===== src/rtl/card_lock_pkg.sv =====
// Shared widths, sentinel, record layout and reader FSM encoding for the card-lock datapath.
package card_lock_pkg;

    localparam int unsigned CODE_W      = 16;
    localparam int unsigned TYPE_W      = 2;
    localparam int unsigned SENT_W      = 4;
    localparam int unsigned PAYLOAD_W   = TYPE_W + CODE_W;
    localparam int unsigned TIMEOUT_CYC = 27000;
    localparam int unsigned TIMER_W     = $clog2(TIMEOUT_CYC + 1);
    localparam int unsigned BITCNT_W    = $clog2(PAYLOAD_W);
    localparam int unsigned STATE_W     = 3;

    localparam logic [SENT_W-1:0] SENTINEL = 4'b1011;

    typedef enum logic [STATE_W-1:0] {
        ST_IDLE    = 3'd0,
        ST_HUNT    = 3'd1,
        ST_PAYLOAD = 3'd2,
        ST_PARITY  = 3'd3,
        ST_HOLD    = 3'd4,
        ST_ERROR   = 3'd5
    } reader_state_t;

    // Type travels first on the stripe, so it sits in the upper bits of the shifted payload.
    typedef struct packed {
        logic [TYPE_W-1:0] card_type;
        logic [CODE_W-1:0] code;
    } card_record_t;

endpackage


===== src/rtl/card_stripe_reader_if.sv =====
// Head-side inputs and decoded record outputs of the stripe reader.
interface card_stripe_reader_if;
    import card_lock_pkg::*;

    logic                card_detect_n;
    logic                stripe_clk;
    logic                stripe_data;
    logic [CODE_W-1:0]   entry_code_on_card;
    logic [TYPE_W-1:0]   card_type;
    logic                card_read;
    logic                frame_error;
    logic [STATE_W-1:0]  reader_state;

    modport master (
        output card_detect_n, stripe_clk, stripe_data,
        input  entry_code_on_card, card_type, card_read, frame_error, reader_state
    );

    modport slave (
        input  card_detect_n, stripe_clk, stripe_data,
        output entry_code_on_card, card_type, card_read, frame_error, reader_state
    );

endinterface


===== src/rtl/sync_edge_detect.sv =====
// 2-FF synchronizer for an asynchronous input, plus a one-cycle pulse on its synchronized rising edge.
module sync_edge_detect #(
    parameter logic RESET_VAL = 1'b0
) (
    input  logic clk,
    input  logic rst_n,
    input  logic din,
    output logic level,
    output logic rise_c
);

    logic meta;
    logic prev;

    always_ff @(posedge clk or negedge rst_n) begin
        if (!rst_n) begin
            meta  <= RESET_VAL;
            level <= RESET_VAL;
            prev  <= RESET_VAL;
        end else begin
            meta  <= din;
            level <= meta;
            prev  <= level;
        end
    end

    assign rise_c = level & ~prev;

endmodule


===== src/rtl/card_stripe_reader.sv =====
// Magnetic-stripe deserializer: hunts the start sentinel, shifts type+code, checks even parity
// and holds the decoded record while the card stays inserted.
module card_stripe_reader
    import card_lock_pkg::*;
(
    input  logic                 CLOCK_27,
    input  logic                 reset_n,
    card_stripe_reader_if.slave  bus
);

    logic card_detect_level;
    logic cd_rise_unused;
    logic strobe_level_unused;
    logic bit_stb_c;
    logic bit_val;
    logic data_rise_unused;

    // Detect input resets to "no card" so the FSM does not start hunting out of reset.
    sync_edge_detect #(.RESET_VAL(1'b1)) u_sync_detect (
        .clk    (CLOCK_27),
        .rst_n  (reset_n),
        .din    (bus.card_detect_n),
        .level  (card_detect_level),
        .rise_c (cd_rise_unused)
    );

    sync_edge_detect #(.RESET_VAL(1'b0)) u_sync_strobe (
        .clk    (CLOCK_27),
        .rst_n  (reset_n),
        .din    (bus.stripe_clk),
        .level  (strobe_level_unused),
        .rise_c (bit_stb_c)
    );

    sync_edge_detect #(.RESET_VAL(1'b0)) u_sync_data (
        .clk    (CLOCK_27),
        .rst_n  (reset_n),
        .din    (bus.stripe_data),
        .level  (bit_val),
        .rise_c (data_rise_unused)
    );

    reader_state_t          state;
    logic [SENT_W-1:0]      window;
    logic [PAYLOAD_W-1:0]   payload;
    logic [BITCNT_W-1:0]    bit_cnt;
    logic [TIMER_W-1:0]     timer;
    logic [CODE_W-1:0]      code_q;
    logic [TYPE_W-1:0]      type_q;
    logic                   card_read_q;
    logic                   frame_error_q;

    logic                   card_present_c;
    logic [SENT_W-1:0]      window_next_c;
    logic                   parity_ok_c;
    logic                   timeout_c;
    card_record_t           record_c;

    assign card_present_c = ~card_detect_level;
    assign window_next_c  = {window[SENT_W-2:0], bit_val};
    assign parity_ok_c    = ~(^{payload, bit_val});
    assign timeout_c      = (timer >= TIMER_W'(TIMEOUT_CYC - 1));
    assign record_c       = card_record_t'(payload);

    always_ff @(posedge CLOCK_27 or negedge reset_n) begin
        if (!reset_n) begin
            state         <= ST_IDLE;
            window        <= '0;
            payload       <= '0;
            bit_cnt       <= '0;
            timer         <= '0;
            code_q        <= '0;
            type_q        <= '0;
            card_read_q   <= 1'b0;
            frame_error_q <= 1'b0;
        end else if (!card_present_c) begin
            // Removal beats any strobe on the same edge; frame_error survives until reinsertion.
            state       <= ST_IDLE;
            code_q      <= '0;
            type_q      <= '0;
            card_read_q <= 1'b0;
        end else begin
            unique case (state)
                ST_IDLE: begin
                    state         <= ST_HUNT;
                    frame_error_q <= 1'b0;
                    window        <= '0;
                    payload       <= '0;
                    bit_cnt       <= '0;
                    timer         <= '0;
                end
                ST_HUNT: begin
                    if (bit_stb_c) begin
                        window <= window_next_c;
                        if (window_next_c == SENTINEL) begin
                            state   <= ST_PAYLOAD;
                            bit_cnt <= '0;
                            timer   <= '0;
                        end
                    end
                end
                ST_PAYLOAD: begin
                    if (bit_stb_c) begin
                        payload <= {payload[PAYLOAD_W-2:0], bit_val};
                        timer   <= '0;
                        if (bit_cnt == BITCNT_W'(PAYLOAD_W - 1)) begin
                            state <= ST_PARITY;
                        end else begin
                            bit_cnt <= bit_cnt + BITCNT_W'(1);
                        end
                    end else if (timeout_c) begin
                        state         <= ST_ERROR;
                        frame_error_q <= 1'b1;
                        timer         <= TIMER_W'(TIMEOUT_CYC);
                    end else begin
                        timer <= timer + TIMER_W'(1);
                    end
                end
                ST_PARITY: begin
                    if (bit_stb_c) begin
                        timer <= '0;
                        if (parity_ok_c) begin
                            state       <= ST_HOLD;
                            code_q      <= record_c.code;
                            type_q      <= record_c.card_type;
                            card_read_q <= 1'b1;
                        end else begin
                            state         <= ST_ERROR;
                            frame_error_q <= 1'b1;
                        end
                    end else if (timeout_c) begin
                        state         <= ST_ERROR;
                        frame_error_q <= 1'b1;
                        timer         <= TIMER_W'(TIMEOUT_CYC);
                    end else begin
                        timer <= timer + TIMER_W'(1);
                    end
                end
                ST_HOLD: begin
                    card_read_q <= 1'b1;
                end
                ST_ERROR: begin
                    frame_error_q <= 1'b1;
                    card_read_q   <= 1'b0;
                    code_q        <= '0;
                    type_q        <= '0;
                end
                default: begin
                    state <= ST_IDLE;
                end
            endcase
        end
    end

    assign bus.entry_code_on_card = code_q;
    assign bus.card_type          = type_q;
    assign bus.card_read          = card_read_q;
    assign bus.frame_error        = frame_error_q;
    assign bus.reader_state       = state;

endmodule


===== src/flat_wrapper.sv =====
// flat-port wrapper written by rule: the top's interface ports become plain ports
module card_stripe_reader_flat import card_lock_pkg::*;
  (CLOCK_27, reset_n, bus_card_detect_n, bus_stripe_clk, bus_stripe_data, bus_entry_code_on_card, bus_card_type, bus_card_read, bus_frame_error, bus_reader_state);
  card_stripe_reader_if bus_i ();
  input  logic CLOCK_27;
  input  logic reset_n;
  input wire logic [$bits(bus_i.card_detect_n)-1:0] bus_card_detect_n;
  input wire logic [$bits(bus_i.stripe_clk)-1:0] bus_stripe_clk;
  input wire logic [$bits(bus_i.stripe_data)-1:0] bus_stripe_data;
  output wire logic [$bits(bus_i.entry_code_on_card)-1:0] bus_entry_code_on_card;
  output wire logic [$bits(bus_i.card_type)-1:0] bus_card_type;
  output wire logic [$bits(bus_i.card_read)-1:0] bus_card_read;
  output wire logic [$bits(bus_i.frame_error)-1:0] bus_frame_error;
  output wire logic [$bits(bus_i.reader_state)-1:0] bus_reader_state;
  assign bus_i.card_detect_n = bus_card_detect_n;
  assign bus_i.stripe_clk = bus_stripe_clk;
  assign bus_i.stripe_data = bus_stripe_data;
  assign bus_entry_code_on_card = bus_i.entry_code_on_card;
  assign bus_card_type = bus_i.card_type;
  assign bus_card_read = bus_i.card_read;
  assign bus_frame_error = bus_i.frame_error;
  assign bus_reader_state = bus_i.reader_state;
  card_stripe_reader u_core (.CLOCK_27(CLOCK_27), .reset_n(reset_n), .bus(bus_i));
endmodule

===== config.mk =====
export PLATFORM = ihp-sg13g2
export DESIGN_NAME = card_stripe_reader_flat
export DESIGN_NICKNAME = d
export VERILOG_FILES = /design/src/rtl/card_lock_pkg.sv /design/src/rtl/card_stripe_reader_if.sv /design/src/rtl/sync_edge_detect.sv /design/src/rtl/card_stripe_reader.sv /design/src/flat_wrapper.sv
export SDC_FILE = /design/constraint.sdc
export NUM_CORES = 1
export LEC_CHECK = 0
export BUFFER_PORTS_ARGS = -buffer_cell sg13g2_buf_2
export CAP_MARGIN = 40
export CORE_AREA = 35 35 139 142
export CTS_CLUSTER_DIAMETER = 150
export CTS_CLUSTER_SIZE = 6
export DETAILED_ROUTE_END_ITERATION = 8
export DIE_AREA = 0 0 174 177
export PLACE_DENSITY = 0.79
export SETUP_SLACK_MARGIN = 0.02
export SYNTH_ARGS = -nofsm -noshare
export SYNTH_HDL_FRONTEND = slang
export SYNTH_SLANG_ARGS = --single-unit

===== constraint.sdc =====
create_clock -name CLOCK_27 -period 3.5 [get_ports CLOCK_27]
set_clock_uncertainty 0.1 [all_clocks]
set_input_delay 0.7 -clock CLOCK_27 [delete_from_list [all_inputs] [get_ports CLOCK_27]]
set_output_delay 0.7 -clock CLOCK_27 [all_outputs]
set_load 0.05 [all_outputs]

# Word-level counts from Yosys, hierarchy flattened

Index checks and enable logic that the tools add are counted.

Register bits after elaboration: 71
Input port bits: 5
Output and inout bits: 23
Logic and storage cells: 100

$add $sub $neg: 2
Magnitude comparators: 1
Equality and inequality tests: 19
Multiplexer cells: 40
Bitwise gates (word level): 3
Reduce and logical (&&, ||, !) cells: 19

Operators with widths:

| kind                                                            | count |
|---|---|
| 15-bit two-way mux                                              | 4 |
| 16-bit two-way mux                                              | 3 |
| 15-bit case mux with 3 select lines                             | 1 |
| 18-bit case mux with 2 select lines                             | 1 |
| 16-bit case mux with 2 select lines                             | 1 |
| 3-bit two-way mux                                               | 8 |
| 5-bit two-way mux                                               | 4 |
| 19-bit XOR reduction                                            | 1 |
| 18-bit two-way mux                                              | 1 |
| 15-bit by 1-bit adder with 15-bit output, second input constant | 1 |
| 15-bit greater-or-equal comparator, second input constant       | 1 |
| 3-bit case mux with 5 select lines                              | 1 |
| 5-bit case mux with 3 select lines                              | 1 |
| 3-bit AND reduction                                             | 4 |
| 4-bit AND reduction                                             | 3 |
| 3-bit by 2-bit != test with 1-bit output, second input constant | 3 |
| 3-bit nonzero test                                              | 3 |
| 1-bit two-way mux                                               | 8 |
| 2-bit by 1-bit != test with 1-bit output, second input constant | 4 |
| 4-bit nonzero test                                              | 2 |
| 3-bit by 2-bit == test with 1-bit output, second input constant | 2 |
| 3-bit == test, second input constant                            | 2 |
| 2-bit two-way mux                                               | 3 |
| 3-bit != test, second input constant                            | 2 |
| other kinds (16)                                                | 20 |

# Longest topological paths before layout

Gate-level depths: netlist of the first run.

Depth after elaboration: 5
Mapped depth: 9
Mapped depth without buffers: 7

# Hierarchy

Synthesis of the first run repeated with hierarchy kept, for this count alone.

Cells, all modules: 400
Area, all modules: 6803.9 um^2

By module, submodules not included:

| module                                     | times used | cells each | area an instance (um^2) | seq. area each (um^2) |
|---|---|---|---|---|
| card_stripe_reader                         | 1          | 386        | 6314.0                  | 3135.3 |
| sync_edge_detect at u_core.u_sync_data ... | 2          | 4          | 159.7                   | 147.0 |
| sync_edge_detect at u_core.u_sync_detect   | 1          | 6          | 170.6                   | 147.0 |

# Worst setup path after synthesis of the first run

OpenSTA, ideal clock, no wires.

Path type: reg-to-reg
From: reg u_core.state[1] (netlist: u_core.bus.reader_state[1])
To: reg u_core.payload[0]
Library setup time: 116 ps
Arrival time: 1271 ps
Required time: 3284 ps
Slack: 2013 ps
Cell stages (with the launch flop): 8
Path buffers: 2
Clock period less this slack: 1487 ps
Cells stage by stage: dfrbpq_1 inv_4 nor3_1 and3_1 buf_1 buf_1 a22oi_1 inv_1

Word-level cells in the longest chain between the ends: 3
Elaborated cells on any way between the ends: 6
Those cells by class: eq/ne (2); mux (1); reduce/logical (3)

Ends and longest elaborated chain:

| element                                                                                         | line                      | RTL |
|---|---|---|
| from (decl)                                                                                     | card_stripe_reader.sv:43  | `reader_state_t state;` |
| from (signal assigned)                                                                          | card_stripe_reader.sv:67  | `state <= ST_IDLE;` |
| from (signal assigned)                                                                          | card_stripe_reader.sv:78  | `state <= ST_IDLE;` |
| from (signal assigned)                                                                          | card_stripe_reader.sv:85  | `state <= ST_HUNT;` |
| 3-bit by 2-bit == test with 1-bit output or 3-bit zero test (tied branches)                     | card_stripe_reader.sv:83  | `unique case (state)` |
| 2-bit by 1-bit != test with 1-bit output (no source line) or 2-bit nonzero test (tied branches) | --                        |  |
| 3-bit AND reduction (no source line)                                                            | --                        |  |
| to (signal assigned)                                                                            | card_stripe_reader.sv:104 | `payload <= {payload[PAYLOAD_W-2:0], bit_val};` |
| to (decl)                                                                                       | card_stripe_reader.sv:45  | `logic [PAYLOAD_W-1:0] payload;` |

Several ways; a longest one is shown, not always the timed one.
A chain may end at the register's enable or synchronous reset.

# Worst setup path in the final report of the first run

From: reg u_core.payload[5]
To: reg u_core.code_q[14] (netlist: u_core.bus.entry_code_on_card[14])

Word-level cells in the longest chain between the ends: 3

Ends and longest elaborated chain:

| element                              | line                      | RTL |
|---|---|---|
| 19-bit XOR reduction                 | card_stripe_reader.sv:61  | `assign parity_ok_c = ~(^{payload, bit_val});` |
| 3-bit != test (no source line)       | --                        |  |
| 3-bit AND reduction (no source line) | --                        |  |
| to (signal assigned)                 | card_stripe_reader.sv:124 | `code_q <= record_c.code;` |
| to (decl)                            | card_stripe_reader.sv:48  | `logic [CODE_W-1:0] code_q;` |

Every way passes these cells.

==> impl_metrics.py, run 1 <==
metrics = {
    "outcome": {
        "status": "finished with violations",
        "violations": "fanout limit",
    },
    "worst_setup_path": {
        "cp-start-kind": "register",
        "cp-end-kind": "register",
        "crit_family": "XOR/XNOR gates",
        "worst-path-max-fanout": 7,
        "cp_slowest_cell": "buf_1",
        "max_stage_delay_ps": 240,
        "setup.worst_path.class": "register to register",
        "worst-path-buf-inv": 1,
        "worstPathArrival_ps": 1930,
        "crit_path_start": "u_core.payload[5]",
        "worstPathRequired_ps": 3610,
        "worstReg2RegStart": "u_core.payload[5]",
        "crit_chain": "xor2_1 > xnor2_1 > xnor2_1 > xnor2_1 > mux2_1 > nor2b_2 > buf_1 > mux2_1",
        "reg2reg_depth": 8,
        "crit_end": "u_core.bus.entry_code_on_card[14]",
        "cp.depth": 8,
        "crit_path_frequent_cell": "xnor2_1",
        "r2r_setup_slack_ps": 1680,
        "reg2reg_to": "u_core.bus.entry_code_on_card[14]",
    },
    "cells_and_area": {
        "drive_above_1_share_pct": 11.5,
        "final_util_pct": 68.2,
        "regArea_sq_um": 3480,
        "layout.cells.most_common_list": "dfrbpq_1, inv_1, and2_1, o21ai_1, a22oi_1",
        "antenna_cells": 0,
        "multiInputGateArea_sq_um": 2640,
        "syn_to_final_growth_pct": 10.9,
        "layout_commonest_cell": "dfrbpq_1",
        "fin_nets": 440,
        "fillers": 515,
    },
    "cts": {
        "cts_tree": "built",
        "cts_buffers": 17,
        "hold_buffers": 0,
        "cts_resized": 0,
        "clock_latency_ps": 330,
        "cts_max_level": 4,
        "clockBufferDepth": 2,
        "clkTransAtPathRegs_ps": 30,
        "cts_setup_buffers": 0,
        "numClockSinks": 71,
        "root_buffer": "buf_4",
    },
    "global_route": {
        "overflow": 0,
        "grt_max_degree": 17,
        "grtUsagemetal4_pct": 0.114,
        "first_global_vias": 2804,
        "use_metal3_pct": 7.69,
        "grt_pass1_wl_um": 17500,
        "antenna_found_initial": 0,
        "use_metal2_pct": 12.1,
        "grt_use_total_pct": 4.84,
        "grt_most_used_layer": "Metal2",
    },
    "hold_path": {
        "min_path_type": "register to register",
    },
    "drt": {
        "drt_iter0_markers": 157,
        "drc_errors": 0,
        "wl_per_cell_um": 23.8,
        "ant_nets": 0,
        "routed-via-count": 2778,
        "drtPass1Iterations": 4,
        "viasPerCell": 6.29,
        "postRouteWirelength_um": 10500,
    },
    "logic_synthesis": {
        "yosysSeqAreaShare_pct": 53.4,
        "syn_nets": 381,
        "ys_warn_count": 1,
        "avgSynthCellArea_sq_um": 17.3,
        "synthCells": 376,
        "ys.flop_type": "dfrbpq_1",
        "ys_ff_latch": 71,
        "synth.distinct_cells": 35,
        "syn_area_sq_um": 6510,
    },
    "sta": {
        "rsz0062_at_grt": "false",
        "max_freq_mhz": 550,
        "finalCriticalPeriod_ps": 1820,
        "hold_viol_final": 0,
        "setup_viol": 0,
        "drv_fanout": 1,
        "tns_ps": 0,
        "worstMarginPinSlew_ps": 379,
        "period_share_pct": 52.0,
        "timing.final.max_slew_violations": 0,
        "slew-limit-headroom_pct": 84.9,
    },
    "run": {
        "maxCapViolCount": 0,
    },
    "placement": {
        "gp_congestion": 0.490,
        "dp_hpwl_um": 8110,
        "portBuffers": 27,
    },
    "power_and_ir_drop": {
        "p_switching_mw": 0.430,
        "clkPwrFrac_pct": 28.0,
        "power_frac_comb_pct": 13.6,
        "p_sw_share_pct": 21.4,
        "p_leak_nw": 249,
        "power.density_nw_per_um2": 279,
        "irDropWorstVdd_v": 0.00353,
        "intPower_mw": 1.58,
        "pwr-share-seq_pct": 58.4,
    },
    "die": {
        "die_height_um": 177,
        "rows": 27,
        "initial_core_util_pct": 61.5,
        "die_w_um": 174,
        "tap_cells": 0,
        "core-area_sq_um": 10600,
        "dieArea_sq_um": 30800,
        "num_io_pins": 28,
    },
}
## routing by layer
metal,wire length (um),vias up
Metal1,-,1464
Metal2,5630,1233
Metal3,4510,79
Metal4,394,2
Metal5,4,-
## sequential cells by signal, indices dropped and copies added (netlist names)
signal                         count
u_core.bit_cnt                     5
u_core.u_sync_data.meta            1
u_core.u_sync_data.level           1
u_core.bus.entry_code_on_card     16
u_core.bus.frame_error             1
u_core.u_sync_detect.meta          1
u_core.bus.card_type               2
u_core.bus.card_read               1
u_core.u_sync_strobe.prev          1
u_core.payload                    18
u_core.bus.reader_state            3
u_core.window                      3
u_core.u_sync_strobe.meta          1
u_core.u_sync_detect.level         1
u_core.timer                      15
u_core.u_sync_strobe.level         1
## area by class of cell
class / count / share of cell area [%]
flip-flops and latches: 71 / 48.2
multi-input cells: 251 / 36.5
repair buffers: 55 / 6.21
clock buffers: 17 / 5.43
inverters: 39 / 3.02
clock inverters: 9 / 0.678
## how the worst min path moves through the flow
stage / from / to / slack [ps] / cells past startpoint
final: u_core.u_sync_data.meta / u_core.u_sync_data.level / 90 / 0
after floorplan: u_core.u_sync_data.meta / u_core.u_sync_data.level / 80 / 0
after detailed placement: u_core.u_sync_strobe.meta / u_core.u_sync_strobe.level / 80 / 0
after global placement: u_core.u_sync_data.meta / u_core.u_sync_data.level / 90 / 0
after global routing: u_core.u_sync_data.meta / u_core.u_sync_data.level / 100 / 0
after CTS: u_core.u_sync_data.meta / u_core.u_sync_data.level / 90 / 0
## power groups by stage
stage	logic (mW)	clock network [mW]	registers (mW)
after floorplan	0.176	0	1.21
after global placement	0.266	0	1.19
after detailed placement	0.272	0	1.19
after CTS	0.273	0.575	1.18
after global routing	0.301	0.608	1.18
final	0.274	0.563	1.18
## cell usage after synthesis, drive strengths merged, types with 2 or more instances
master | count | area share, %
xor2 | 2 | 0.45
nand2b | 3 | 0.42
mux2 | 21 | 5.9
a21o | 7 | 1.4
nor3 | 8 | 1.1
a22oi | 30 | 5.0
o21ai | 37 | 5.2
and2 | 43 | 6.0
buf | 14 | 2.5
nand3 | 8 | 1.1
a21oi | 15 | 2.1
nand4 | 5 | 0.84
nor2 | 20 | 2.3
and4 | 2 | 0.45
nand2 | 20 | 2.3
inv | 39 | 3.3
dfrbpq | 71 | 53
nor2b | 6 | 0.95
xnor2 | 16 | 3.6
and3 | 3 | 0.59
## through the flow
stage	setup slack (ps)	instance area (sq um)	power, mW	instances	hold slack (ps)
floorplan	2010	6510	1.38	376	83.6
global placement	1720	6780	1.45	416	85.5
finish	1680	7220	2.01	442	90.9
detailed placement	1680	6780	1.46	416	84.2
CTS	1690	7220	2.02	442	93.2
global route	1590	7220	2.09	442	96.2
## worst register-to-register path: cells and delay by family, from the launching register on
| kind | cells | stage delay [ps] |
|---|---|---|
| xor+xnor | 4 | 560 |
| mux | 2 | 420 |
| buf+inv | 1 | 240 |
| flops | 1 | 220 |
| simple gates | 1 | 170 |
## cells by family (layout without fill, tap and decap cells)
family	Yosys count	in the layout	synth area share, %
and+or+nand+nor	122	122	16.8
muxes	21	21	5.85
buffers and inverters	54	120	6.10
xor gates and xnor gates	18	18	4.01
AOI/OAI and AO/OA	90	90	13.8
DFF	71	71	53.4
Note: power is estimated with default switching activity, not from simulation.
==> inputs of run 2 (changes only) <==
Settings changed: ABC_AREA set to 1, CORE_AREA 35 35 139 142 to 35 35 146 149, DIE_AREA 0 0 174 177 to 0 0 181 184, PLACE_DENSITY 0.79 to 0.72.
Clock period 3.5 ns to 1.6 ns, I/O delays scaled along.
==> impl_metrics.py, run 2 <==
metrics = {
    "outcome": {
        "status": "finished with violations",
        "violations": "fanout limit",
    },
    "cts": {
        "clock_latency_ps": 340,
        "clockBufferDepth": 2,
        "root_buffer": "buf_4",
        "clkTransAtPathRegs_ps": 30,
        "numClockSinks": 71,
        "cts_max_level": 4,
        "cts_buffers": 17,
        "cts_tree": "built",
    },
    "global_route": {
        "first_global_vias": 2894,
        "grt_use_total_pct": 4.53,
        "grt_pass1_wl_um": 17600,
        "overflow": 0,
        "antenna_found_initial": 0,
        "grt_max_degree": 17,
    },
    "sta": {
        "max_freq_mhz": 648,
        "slew-limit-headroom_pct": 90.3,
        "finalCriticalPeriod_ps": 1540,
        "setup_viol": 0,
        "drv_fanout": 1,
        "timing.hold.ws_ps": 94.4,
        "rsz0062_at_grt": "true",
        "timing.final.max_slew_violations": 0,
        "hold_viol_final": 0,
        "worstMarginPinSlew_ps": 243,
        "period_share_pct": 96.4,
        "tns_ps": 0,
    },
    "die": {
        "die_height_um": 184,
        "core-area_sq_um": 12200,
        "initial_core_util_pct": 52.5,
        "tap_cells": 0,
        "die_w_um": 181,
        "dieArea_sq_um": 33300,
        "num_io_pins": 28,
        "rows": 29,
    },
    "worst_setup_path": {
        "worstReg2RegStart": "u_core.payload[14]",
        "cp-start-kind": "register",
        "cp-end-kind": "register",
        "worst-path-max-fanout": 8,
        "crit_path_start": "u_core.payload[14]",
        "worstPathArrival_ps": 1650,
        "setup.worst_path.class": "register to register",
        "worstPathRequired_ps": 1700,
    },
    "drt": {
        "ant_nets": 0,
        "wl_per_cell_um": 21.3,
        "drtPass1Iterations": 4,
        "postRouteWirelength_um": 11200,
        "drt_iter0_markers": 156,
        "routed-via-count": 2997,
        "viasPerCell": 5.70,
        "drc_errors": 0,
    },
    "power_and_ir_drop": {
        "p_leak_nw": 321,
        "irDropWorstVdd_v": 0.00525,
        "power.density_nw_per_um2": 607,
    },
    "logic_synthesis": {
        "avgSynthCellArea_sq_um": 15.4,
        "ys_warn_count": 1,
        "synth_common_cells": "nand2_1, dfrbpq_1, o21ai_1",
        "synthCells": 414,
        "synth_top_cells_by_area": "dfrbpq_1, nand2_1, o21ai_1",
        "syn_nets": 419,
        "synth.distinct_cells": 28,
        "ys.flop_type": "dfrbpq_1",
        "yosysMostFrequentCell": "nand2_1",
        "synth_top_area_share_pct": 54.5,
        "yosysTopAreaCell": "dfrbpq_1",
        "ys_ff_latch": 71,
        "yosysSeqAreaShare_pct": 54.5,
        "syn_area_sq_um": 6380,
    },
    "cells_and_area": {
        "antenna_cells": 0,
        "final_util_pct": 63.4,
        "design_area_sq_um": 7710,
        "fillers": 628,
        "top_register": "u_core.payload",
        "drive_above_1_share_pct": 15.6,
        "layout_commonest_cell": "nand2_1",
        "layout.cells.most_common_list": "nand2_1, dfrbpq_1, inv_1, o21ai_1, buf_1",
        "largest_reg_flops": 18,
        "fin_nets": 524,
        "syn_to_final_growth_pct": 20.8,
        "layout.cells.non_filler": 526,
    },
    "placement": {
        "dp_hpwl_um": 8430,
        "gp_congestion": 0.484,
        "portBuffers": 27,
        "placed_area_sq_um": 6990,
        "placed_cells": 489,
    },
    "run": {
        "maxCapViolCount": 0,
    },
    "hold_path": {
        "min_path_type": "register to register",
        "min-delay-start": "u_core.u_sync_strobe.meta",
    },
}
run 2: layer usage:
layer / routed length, um / global-route usage, % / vias to the layer above
Metal4: 501 / 0 / 0
Metal1: - / - / 1594
Metal2: 6110 / 11.8 / 1302
Metal5: 0 / 0 / -
Metal3: 4570 / 6.84 / 101
run 2: layout make-up:
type	count	area, sq um	area share [%]
repair buffers	97	973	12.6
multi-input cells	276	2500	32.4
inverters	56	308	4.00
clock buffers	17	392	5.08
flip-flops and latches	71	3490	45.2
clock inverters	9	49.0	0.635
run 2: power breakdown:
group | internal (mW) | switching, mW
sequential | 2.57 | 0.0498
combinational | 0.299 | 0.499
clock | 0.770 | 0.487
total | 3.64 | 1.04
run 2: cell families (layout without fill, tap and decap cells):
| logic type | Yosys count | count (layout) | synth area share (%) |
|---|---|---|---|
| flops | 71 | 71 | 54.5 |
| buf+inv | 67 | 179 | 6.85 |
| simple gates | 170 | 170 | 21.1 |
| xor+xnor | 25 | 25 | 5.69 |
| compound gates | 81 | 81 | 11.9 |
run 2: through the flow:
stage	power (mW)	setup slack (ps)
final	4.68	56.9
after global placement	3.34	60.9
after floorplan	3.11	32.1
after global routing	4.87	-64.5
after CTS	4.62	32.5
after detailed placement	3.35	11.7
run 2: worst max-delay path: stages (launching register included):
cell      delay (ps)
dfrbpq_2         190
xnor2_1          150
xnor2_1          150
nand2_1           60
nand2_1           60
nand2_1           60
nand2_1           60
nand2_1           40
nand3_1          130
nand2_2           60
nand2_2           80
buf_8            110
buf_8             80
o21ai_1           80
run 2: timing repair:
| item | CTS | global route |
|---|---|---|
| setup buffers | 0 | 8 |
| setup endpoints to repair | 7 | 31 |
| hold buffers | 3 | 0 |
| resized for setup | 1 | 30 |
| pin swaps | 2 | 23 |
| hold endpoints to repair | 3 | 0 |
run 2: path summary, 6_finish.rpt:
path | endpoint | slack [ps] | cells after the start
setup reg to reg | u_core.bus.entry_code_on_card[11] | 60 | 13
min in group asynchronous | u_core.timer[14] | 140 | 1
hold reg to reg | u_core.u_sync_strobe.level | 90 | 0
max in group asynchronous | u_core.bus.entry_code_on_card[11] | 820 | 3
setup / recovery | u_core.bus.entry_code_on_card[11] | 60 | 13
hold / removal | u_core.u_sync_strobe.level | 90 | 0
